$ cat config.mk
export PLATFORM = asap7
export DESIGN_NAME = rs232_rx_ctrl
export DESIGN_NICKNAME = d
export VERILOG_FILES = /design/src/rtl/rs232_pkg.sv /design/src/rtl/rs232_fifo.sv /design/src/rtl/rs232_rx_ctrl.sv
export SDC_FILE = /design/constraint.sdc
export NUM_CORES = 1
export LEC_CHECK = 0
export BUFFER_PORTS_ARGS = -buffer_cell BUFx3_ASAP7_75t_R
export CORE_MARGIN = 0.5
export CORE_UTILIZATION = 50
export CORNER = TC
export CTS_CLUSTER_DIAMETER = 25
export DETAILED_ROUTE_END_ITERATION = 16
export PLACE_DENSITY_LB_ADDON = 0.08
export SLEW_MARGIN = 30
export SYNTH_ARGS = -nofsm -noshare
export SYNTH_HDL_FRONTEND = slang
export SYNTH_SLANG_ARGS = --single-unit
$ cat constraint.sdc
# times in ps, capacitances in fF
create_clock -name clk -period 890 [get_ports clk]
set_input_delay 89 -clock clk [delete_from_list [all_inputs] [get_ports clk]]
set_output_delay 89 -clock clk [all_outputs]
set_load 0.5 [all_outputs]
$ cat src/rtl/rs232_pkg.sv
// rs232_pkg: shared definitions for the RS232 receive controller.
//   rx_state_t  - handshake FSM state encoding
//   DEF_DEPTH   - default receive FIFO depth (entries)
//   DEF_THRESH  - default fill level that raises irq
//   DEF_GAP     - default idle cycles before the gap flag asserts
package rs232_pkg;

  typedef enum logic [1:0] {
    ST_IDLE = 2'd0,
    ST_ACK  = 2'd1,
    ST_WAIT = 2'd2
  } rx_state_t;

  localparam int unsigned DEF_DEPTH  = 16;
  localparam int unsigned DEF_THRESH = 8;
  localparam int unsigned DEF_GAP    = 4000;

endpackage

$ cat src/rtl/rs232_fifo.sv
// rs232_fifo: synchronous show-ahead byte FIFO.
//   clk, rst    - clock, synchronous active-high reset (pointers/count only)
//   push, din   - write request and data; accepted when not full or when
//                 a pop occurs in the same cycle
//   pop         - read request; ignored while empty
//   dout        - current head (valid while !empty)
//   full, empty - status flags
//   count       - fill level, 0..DEPTH
module rs232_fifo #(
  parameter int unsigned DEPTH = 16
) (
  input  logic                     clk,
  input  logic                     rst,
  input  logic                     push,
  input  logic                     pop,
  input  logic [7:0]               din,
  output logic [7:0]               dout,
  output logic                     full,
  output logic                     empty,
  output logic [$clog2(DEPTH):0]   count
);

  localparam int unsigned AW = $clog2(DEPTH);
  localparam logic [AW:0]   CNT_FULL = (AW+1)'(DEPTH);
  localparam logic [AW:0]   CNT_ONE  = (AW+1)'(1);
  localparam logic [AW-1:0] PTR_ONE  = AW'(1);

  logic [7:0]    mem [DEPTH];
  logic [AW-1:0] wptr;
  logic [AW-1:0] rptr;
  logic          do_push;
  logic          do_pop;

  // A pop frees a slot in the same cycle, so a full FIFO still accepts
  // a push when it is read simultaneously.
  always_comb begin
    do_pop  = pop && !empty;
    do_push = push && (!full || do_pop);
  end

  assign full  = (count == CNT_FULL);
  assign empty = (count == '0);
  assign dout  = mem[rptr];

  always_ff @(posedge clk) begin
    if (rst) begin
      wptr  <= '0;
      rptr  <= '0;
      count <= '0;
    end else begin
      if (do_push) wptr <= wptr + PTR_ONE;
      if (do_pop)  rptr <= rptr + PTR_ONE;
      case ({do_push, do_pop})
        2'b10:   count <= count + CNT_ONE;
        2'b01:   count <= count - CNT_ONE;
        default: ;
      endcase
    end
  end

  always_ff @(posedge clk) begin
    if (do_push) mem[wptr] <= din;
  end

endmodule

$ cat src/rtl/rs232_rx_ctrl.sv
// rs232_rx_ctrl: receive-side controller between an RS232 receiver and a
// byte consumer. Handshakes each received byte exactly once, buffers it in
// a FIFO, and reports overrun, line-idle gap and an interrupt.
//   clk, rst       - clock, synchronous active-high reset
//   rx_rdy, rx_data- byte-ready level and data from the receiver
//   rx_done        - registered one-cycle acknowledge to the receiver
//   rd             - consumer pop strobe
//   rd_data, avail - FIFO head (show-ahead) and non-empty flag
//   count          - FIFO fill level
//   ovr, ovr_clr   - sticky overrun flag and its clear
//   gap            - line idle GAP cycles with data still pending
//   irq            - registered (count>=THRESH) | gap | ovr
module rs232_rx_ctrl
  import rs232_pkg::*;
#(
  parameter int unsigned DEPTH  = DEF_DEPTH,
  parameter int unsigned THRESH = DEF_THRESH,
  parameter int unsigned GAP    = DEF_GAP
) (
  input  logic                   clk,
  input  logic                   rst,
  input  logic                   rx_rdy,
  input  logic [7:0]             rx_data,
  output logic                   rx_done,
  input  logic                   rd,
  output logic [7:0]             rd_data,
  output logic                   avail,
  output logic [$clog2(DEPTH):0] count,
  output logic                   ovr,
  input  logic                   ovr_clr,
  output logic                   gap,
  output logic                   irq
);

  localparam int unsigned      CW       = $clog2(DEPTH) + 1;
  localparam logic [CW-1:0]    THRESH_C = CW'(THRESH);
  localparam logic [15:0]      GAP_C    = 16'(GAP);
  localparam logic [15:0]      GCNT_ONE = 16'(1);

  rx_state_t   state;
  logic        capture;
  logic        overrun;
  logic        full;
  logic        empty;
  logic [15:0] gcnt;

  // A byte is taken only on the IDLE->ACK transition; the FIFO decides
  // whether it lands (room, or a simultaneous pop) or is dropped.
  always_comb begin
    capture = !rst && (state == ST_IDLE) && rx_rdy;
    overrun = capture && full && !rd;
  end

  rs232_fifo #(.DEPTH(DEPTH)) u_fifo (
    .clk   (clk),
    .rst   (rst),
    .push  (capture),
    .pop   (rd),
    .din   (rx_data),
    .dout  (rd_data),
    .full  (full),
    .empty (empty),
    .count (count)
  );

  assign avail = !empty;
  // Combinational on count so gap falls in the same cycle the FIFO empties.
  assign gap   = (gcnt == GAP_C) && !empty;

  always_ff @(posedge clk) begin
    if (rst) begin
      state   <= ST_IDLE;
      rx_done <= 1'b0;
    end else begin
      rx_done <= 1'b0;
      case (state)
        ST_IDLE: begin
          if (rx_rdy) begin
            state   <= ST_ACK;
            rx_done <= 1'b1;
          end
        end
        ST_ACK:  state <= ST_WAIT;
        ST_WAIT: if (!rx_rdy) state <= ST_IDLE;
        default: state <= ST_IDLE;
      endcase
    end
  end

  always_ff @(posedge clk) begin
    if (rst) begin
      ovr  <= 1'b0;
      gcnt <= '0;
      irq  <= 1'b0;
    end else begin
      // Overrun wins over a same-cycle clear.
      if (overrun)      ovr <= 1'b1;
      else if (ovr_clr) ovr <= 1'b0;

      if (capture)            gcnt <= '0;
      else if (gcnt != GAP_C) gcnt <= gcnt + GCNT_ONE;

      irq <= (count >= THRESH_C) || gap || ovr;
    end
  end

endmodule

---- Word level (Yosys, flattened, before mapping) ----
Memories as Yosys holds them, arrays and structs flattened. A register that Yosys moved wholly into a read port is not among the register bits.
Index checks and enable logic that the tools add are counted.
Widths: inputs -> output; s select.
cells by class
  add/subtract/negate cells ............... 5
  magnitude comparators ................... 1
  equal/unequal tests ..................... 9
  mux-type cells .......................... 11
  bitwise logic cells ..................... 1
  reduce and logical (&&, ||, !) cells .... 21
operator list
  operator               count
  $add 16x1->16 const B  1
  $eq 16x12->1 const B   1
  $ne 16x12->1 const B   1
  $pmux 5 s2             1
  $add 4x1->4 const B    2
  $mux 4                 2
  $logic_and 1x1->1      7
  $pmux 2 s3             1
  $add 5x1->5 const B    1
  $eq 5x5->1 const B     1
  $ge 5x4->1 const B     1
  $logic_not 5->1        1
  $mux 1                 5
  $sub 5x1->5 const B    1
  $eq 2x1->1 const B     2
  $eq 2x2->1 const B     2
  $logic_not 1->1        4
  $mux 2                 2
  $ne 2x2->1 const B     2
  $reduce_bool 2->1      2
  $reduce_or 2->1        2
  $logic_or 1x1->1       3
  $logic_not 2->1        1
  $reduce_and 2->1       1
  $not 1->1              1
storage, ports and cells
  bits in registers ....................... 34
  memory bits (writable) .................. 128
  input bits .............................. 13
  output and inout bits ................... 18
  word-level logic and storage cells ...... 57
  memories kept ........................... 1
memories
  name        depth  bits a word  rd ports  clocked after Yosys merged registers in  wr ports  RTL line          source
  u_fifo.mem  16     8            1         1                                        1         rs232_fifo.sv:28  logic [7:0] mem [DEPTH];

---- Logic depth before layout (Yosys ltp) ----
Gate-level depths: netlist of the first run.
  depth in word-level cells ............... 7
  depth in mapped cells ................... 13

---- Hierarchy ----
From an unflattened synthesis of the first run, not the netlist that was laid out.
unflattened totals
  cell total of the unflattened synthesis .. 907
  area total of the unflattened synthesis .. 115.182 µm²
by module, submodules not included
  module         instances  cells each  area an instance (µm²)
  rs232_fifo     1          809         101.856
  rs232_rx_ctrl  1          98          13.326

---- Worst setup path before layout of the first run ----
No wires, ideal clock.
  path kind ............................... in2reg
  start point ............................. in rst
  end point ............................... reg u_fifo.count[3]
  setup time .............................. 17.3 ps
  arrival time ............................ 411.5 ps
  slack ................................... 461.1 ps
  stages .................................. 13
  cell sequence ........................... BUFx6f OR3x1 BUFx6f INVx4 NOR2x1 FAx1 INVx1 FAx1 INVx1 AND4x1 AO33x2 XNOR2x2 AND2x2
on the way
  cells in the longest elaborated chain, start to end .. 6
  elaborated cells on any way between the ends .. 8
  classes of those cells .................. 2 x eq/ne; 1 x mux; 5 x reduce/logical
RTL lines
  what                                             RTL line             source
  from (decl)                                      rs232_rx_ctrl.sv:21  input logic rst,
  $logic_not 1->1                                  rs232_rx_ctrl.sv:50  capture = !rst && (state == ST_IDLE) && rx_rdy;
  $logic_and 1x1->1 (2 in series)                  rs232_rx_ctrl.sv:50
  $logic_and 1x1->1                                rs232_fifo.sv:38     do_push = push && (!full || do_pop);
  $eq 2x1->1 or $eq 2x2->1 (tied branches)         rs232_fifo.sv:53     case ({do_push, do_pop})
  $pmux 5 s2 or $reduce_bool 2->1 (tied branches)  n/a
  to (signal assigned)                             rs232_fifo.sv:54     2'b10: count <= count + CNT_ONE;
  to (signal assigned)                             rs232_fifo.sv:55     2'b01: count <= count - CNT_ONE;
  to (decl)                                        rs232_fifo.sv:20     output logic [$clog2(DEPTH):0] count
Parallel ways exist; a longest one is shown, timed or not.
A chain may end at the register's enable or synchronous reset.

==> metrics.md, run 1 <==
| Metric | Value |
|---|---|
| Vias per cell | `7.60` |
| Peak Freq | `1660 MHz` |
| H-tree Lvls | `4` |
| Final Hold Violating Endpoints | `0` |
| Largest net degree at the start of global routing | `63` |
| Grt total ovfl | `0` |
| CP Class | `register to output pin` |
| Sum Neg Setup Slack | `0 ps` |
| ANT nets after route | `0` |
| Antenna diodes | `0` |
| #FFs+latches synth | `166` |
| Post-CTS sizing | `0` |
| Worst slew pin tran | `217 ps` |
| Crit path cell chain | `BUFx3 -> NAND2x1 -> OA211x2 -> OR3x1 -> AND3x1 -> AO21x1 -> BUFx3` |
| Vias in the first global route | `6751` |
| Top post-synthesis cells by count | `NAND2x1, DFFHQNx1, OA21x2` |
| Pint | `0.465 mW` |
| Worst min-delay path class | `input pin to register` |
| Worst slew margin | `32.1%` |
| Final Max Slew Viols | `0` |
| NumNets Final | `around 900` |
| DRC viols | `0` |
| Final cycle utilization of the critical path | `67.8%` |
| Number of max-cap violations | `0` |
| Clock Latency Late Sink | `around 85 ps` |
| Reg2Reg Launch Point | `state[1]$_SDFFE_PP0P_` |
| Routed WL | `about 2300 µm` |
| Initial drt markers | `172` |
| Worst Path Required | `roughly 800 ps` |
| Dominant cell type by area after synthesis | `DFFHQNx1` |
| Unrepaired setup endpoints after global routing | `false` |
| CP startpoint kind | `register` |
| Syn Nets | `916` |
| Worst-path maximum fanout | `a little over 60` |
| CP Buf/Inv Count | `2` |
| CP max-delay cell | `DFFHQNx3` |
| Final WS setup | `approximately 290 ps` |
| Worst hold start | `rst` |
| Syn-to-layout area delta | `4.14%` |
| Row count | `56` |
| Global-route wire length before repair | `~3500 µm` |
| Synth top area share | `41.8%` |
| Crit end category | `output pin` |
| Sw frac | `30.7%` |
| Final Critical Period | `603 ps` |
| Pwr Density | `5570 mW/mm²` |
| Sequential area share after synthesis | `between 40% and 50%` |
| Leakage | `118 nW` |
| GP Congestion | `roughly 0.56` |
| Setup Skew | `between 5 and 6 ps` |
| Root buf cell | `BUFx4` |
| Family with the most delay on the worst path | `flip-flops` |
| CTS tree | `built` |
| Synth Instances | `901` |
| Arr. time, crit path | `514 ps` |
| CP dominant cell by count | `BUFx3` |
| CTS clk-pin slew, worst paths | `18 ps` |
| Share of post-route cells with drive strength above 1 | `32.6%` |
| Logic pwr share | `29.2%` |
| Pre-CTS WS | `about 370 ps` |
| Ys Warns | `1` |
| Via count | `7652` |
| Num Clock Sinks | `166` |
| Die H | `between 15 and 20 µm` |
| CTS Hold Bufs | `0` |
| Area of the core | `between 200 and 250 µm²` |
| Wire per inst | `2.29 µm` |
| Ranking of synthesized cells by area | `DFFHQNx1, NAND2x1, OA21x2, OA211x2, INVx1` |
| First drt pass iteration count | `4` |
| Area post-placement | `115 µm²` |
| Half-perimeter wire length after placement | `1560 µm` |
| Synth cell types | `33` |
| Status | `finished clean` |
| Buffers added on ports | `30` |
| NetSw | `between 0.2 and 0.25 mW` |
| Top-count cell post-synth | `NAND2x1` |
| Clock power share | `28.7%` |
| Starting Density | `50.5%` |
| Worst vdd ir | `around 1900 µV` |
| Netlist Area Pre-Place | `approximately 120 µm²` |
| Tot Pwr | `0.671 mW` |
| Die X | `16.2 µm` |
| I/O pin total | `31` |
| Die footprint | `roughly 260 µm²` |
| Flop pwr share | `42.1%` |
| GR Util All Layers | `between 10% and 20%` |
| Post-CTS Repair Setup Buffers | `0` |
| Ys async rst share | `0%` |
| Final setup fails | `0` |
| Main synth FF type | `DFFHQNx1` |
| Slowest stage delay, CP | `138 ps` |
| Syn Area/Cell | `about 0.13 µm²` |
| Clock buffer depth | `2` |
| Post-route cell area | `121 µm²` |
| CTS Buf Count | `17` |
[power by group through the flow]
stage / combinational, mW / clock [mW] / sequential [mW]
floorplan: 0.172 / 0 / 0.276
CTS: 0.196 / 0.194 / 0.283
finish: 0.196 / 0.193 / 0.282
global placement: 0.194 / 0 / 0.291
detailed placement: 0.195 / 0 / 0.291
global route: 0.206 / 0.200 / 0.284
[layout make-up]
cell class / count / area [µm²]
Inverter: 84 / 3.72
Clock buffer: 20 / 4.04
Tap cell: 112 / 3.27
Sequential cell: 166 / 48.4
Fill cell: 1193 / 109
Multi-Input combinational cell: 578 / 56.4
Clock inverter: 11 / 1.31
Timing Repair Buffer: 36 / 3.38
[sequential cells by signal (all words and copies together) (netlist names), named ones only]
signal	count
ovr	1
u_fifo.mem	128
gcnt	16
u_fifo.wptr	4
u_fifo.rptr	4
irq	1
state	2
u_fifo.count	5
rx_done	1
[cells by family after synthesis]
kind of cell | share of synthesized area [%]
compound gates | 21.6
xor+xnor | 0.693
fa+ha+maj | 0.353
buf+inv | 9.46
flops | 41.8
simple gates | 26.0
[placed cells by master, fill, tap and decap left out, drive strengths merged, types with 3 or more instances in the layout]
master	n
XOR2	3
OR3	37
OA211	59
OA21	129
DFFHQN	166
NAND2	194
BUF	56
AO21	34
NOR2	7
OR4	10
INV	94
OR5	10
OAI21	11
AND4	6
AND2	7
AND3	39
AND5	4
OR2	18
[worst register-to-register path, stage by stage (launching register included)]
cell and delay [ps]:
DFFHQNx1 56, INVx1 22, OR3x1 91, INVx4 34, NOR2x1 42, FAx1 41, INVx1 23, FAx1 32
INVx1 14, AND4x1 19, AO33x2 41, XNOR2x2 29, AND2x2 19
[metrics by stage]
| step | hold WS, ps | std cells | utilization [%] |
|---|---|---|---|
| after global placement | 65.3 | 972 | 50.0 |
| after global routing | 19.0 | 1007 | 52.5 |
| after detailed placement | 65.2 | 972 | 50.0 |
| after floorplan | 63.6 | 901 | - |
| after CTS | 21.4 | 1003 | 52.3 |
| final | 24.1 | 1007 | 52.5 |
[layer usage]
layer	share of wire [%]	global-route usage [%]	routed length (µm)	vias to the layer above
M1	-	-	-	2969
M2	42	26.6	958	4270
M3	49	21.5	1140	374
M4	7.5	2.44	172	39
M5	1.5	1.94	35	0
M6	0	0	0	0
M7	0	0	0	-
[path summary, 6_finish.rpt]
path                                   to  slack (ps)  cells after the start
max                            rd_data[7]         287                      7
min reg2reg                      register          63                      2
min                        irq$_SDFF_PP0_          24                      2
max reg2reg  u_fifo.count[3]$_SDFFE_PP0P_         412                     12
No activity file was read; power rests on OpenSTA's default activity.
==> run 2, diff against run 1 <==
Clock period 890 ps to 504 ps, I/O delays scaled along.
==> run 2 against run 1 <==
Compared with the run above: clock skew grew 0.76 ps; cell count grew 0.40%; sequential power rose by 73%; combinational power up 84%; critical path depth shrank 1; die area stayed put; register-to-register slack got worse by 330 ps; core utilization up 0.13 points; critical path type unchanged; critical endpoint is now rd_data[2].
==> metrics.md, run 2 (synthesis gave the netlist of run 1 again) <==
| Metric | Value |
|---|---|
| Status | `finished clean` |
| I/O pin total | `31 (unchanged)` |
| Crit end category | `output pin` |
| Initial drt markers | `179 (+4.1%)` |
| Worst slew pin tran | `163 ps (-53.8 ps)` |
| Num Clock Sinks | `166 (unchanged)` |
| CP Class | `register to output pin` |
| Number of max-cap violations | `0 (unchanged)` |
| Clock buffer depth | `2 (unchanged)` |
| DRC viols | `0 (unchanged)` |
| Reg2Reg Launch Point | `u_fifo.count[4]$_SDFFE_PP0P_` |
| Final core utilization | `52.7% (+0.13 points)` |
| CTS tree | `built` |
| Final Critical Period | `roughly 480 ps` |
| Leakage | `119 nW (+0.31%)` |
| Grt total ovfl | `0 (unchanged)` |
| CP startpoint kind | `register` |
| First drt pass iteration count | `3 (-1)` |
| Placed insts | `977 (+0.51%)` |
| Final Hold Violating Endpoints | `0 (unchanged)` |
| Register Area | `48.4 µm² (unchanged)` |
| Via count | `7454 (-2.6%)` |
| Highest-count cells in the layout ignoring fill and taps | `NAND2x1, DFFHQNx1, OA21x2` |
| Syn-to-layout area delta | `4.40%` |
| Pwr Density | `9950 mW/mm² (+79%)` |
| H-tree Lvls | `4 (unchanged)` |
| Buffers added on ports | `30 (unchanged)` |
| Largest registers | `u_fifo.mem (128), gcnt (16), u_fifo.count (5)` |
| Die footprint | `263 µm² (unchanged)` |
| Setup Skew | `6.48 ps (+0.760 ps)` |
| CTS clk-pin slew, worst paths | `17 ps (about the same)` |
| Max reg flops | `128 (unchanged)` |
| Final setup fails | `0 (unchanged)` |
| Unrepaired setup endpoints after global routing | `false` |
| Row count | `56 (unchanged)` |
| CTS Buf Count | `17 (unchanged)` |
| Area of the core | `229 µm² (unchanged)` |
| Worst vdd ir | `3150 µV (+66%)` |
| Area post-placement | `115 µm² (+0.48%)` |
| Starting Density | `50.5% (unchanged)` |
| Multi-input logic area | `56.4 µm² (unchanged)` |
| Half-perimeter wire length after placement | `1420 µm (-9.3%)` |
| Final-layout fill cell count | `1149 (-3.7%)` |
| Die X | `16.2 µm (unchanged)` |
| Wire per inst | `2.15 µm (-5.9%)` |
| Routed WL | `2180 µm (-5.6%)` |
| Post-route cell area | `121 µm² (+0.24%)` |
| Pre-CTS WS | `83.4 ps (-291 ps)` |
| Largest net degree at the start of global routing | `49 (-22%)` |
| Share of post-route cells with drive strength above 1 | `32.9% (+0.30 points)` |
| CTS Hold Bufs | `2 (+2)` |
| NumNets Final | `902 (+0.45%)` |
| Final cycle utilization of the critical path | `94.4%` |
| Worst slew margin | `49.0% (+17 points)` |
| Clock Latency Late Sink | `85 ps (about the same)` |
| Commonest non-fill, non-tap cell in the layout | `NAND2x1` |
| Vias per cell | `7.37 (-3.0%)` |
| Post-CTS Repair Setup Buffers | `0 (unchanged)` |
| Die H | `16.2 µm (unchanged)` |
| GP Congestion | `0.553 (-1.7%)` |
| Finished Layout Cells | `1011 (+0.40%)` |
| Global-route wire length before repair | `3390 µm (-4.2%)` |
| Root buf cell | `BUFx4` |
| Worst Path Required | `454 ps (-347 ps)` |
| Hold slack | `4.86 ps (-19.2 ps)` |
| GR Util All Layers | `10.2% (-0.56 points)` |
| Peak Freq | `2100 MHz` |
| Largest Register | `u_fifo.mem` |
| Tot Pwr | `1.20 mW (+79%)` |
| Final Max Slew Viols | `0 (unchanged)` |
| Post-CTS sizing | `0 (unchanged)` |
| Arr. time, crit path | `425 ps (-89 ps)` |
| Worst-path maximum fanout | `44 (-29%)` |
| Sum Neg Setup Slack | `0 ps (unchanged)` |
| Antenna diodes | `0 (unchanged)` |
| Worst min-delay path class | `input pin to register` |
| Vias in the first global route | `6611 (-2.1%)` |
| ANT nets after route | `0 (unchanged)` |
| Worst hold start | `ovr_clr` |
| Final WS setup | `28.2 ps (-258 ps)` |
-- run 2: cell count changes in the layout (fill, tap and decap cells not counted) --
cell,previous run,this run
BUFx2,0,4
BUFx3,32,35
BUFx10,16,17
INVx5,2,1
CKINVDCx6p67,1,0
BUFx24,1,2
INVx3,4,5
BUFx6f,4,2
INVx6,4,2
-- run 2: cell type report --
| class | instances | share of cell area, % |
|---|---|---|
| Inverter | 84 | 3.08 |
| Tap cell | 112 | 2.70 |
| Clock buffer | 23 | 3.93 |
| Multi-Input combinational cell | 578 | 46.7 |
| Timing Repair Buffer | 40 | 2.96 |
| Sequential cell | 166 | 40.1 |
| Clock inverter | 8 | 0.579 |
-- run 2: final timing paths --
path | to | cells past startpoint | slack [ps]
setup / recovery | rd_data[2] | 6 | 28
hold reg to reg | register | 2 | 63
hold / removal | ovr$_SDFFE_PP0P_ | 4 | 5
setup reg to reg | u_fifo.count[3]$_SDFFE_PP0P_ | 11 | 86
-- run 2: where the power goes --
part / switching (mW) / leakage [nW] / internal, mW
Combinational: 0.164 / 74.9 / 0.195
Clock: 0.151 / 7.93 / 0.203
Sequential: 0.0389 / 36.1 / 0.449
Total: 0.354 / 119 / 0.848
-- run 2: critical path, cell delays in order, from the launching register on --
cell and delay [ps]:
DFFHQNx3 111, BUFx6f 54, OA211x2 51, OR3x1 35, AND3x1 22, AO21x1 24, BUFx3 18
-- run 2: layer usage --
layer | GRT usage, % | vias to the layer above | wire, µm
M2 | 25.2 | 4135 | 939
M5 | 2.11 | 0 | 30
M7 | 0 | - | 0
M3 | 20.5 | 308 | 1070
M6 | 0 | 0 | 0
M4 | 1.90 | 34 | 143
M1 | - | 2977 | -
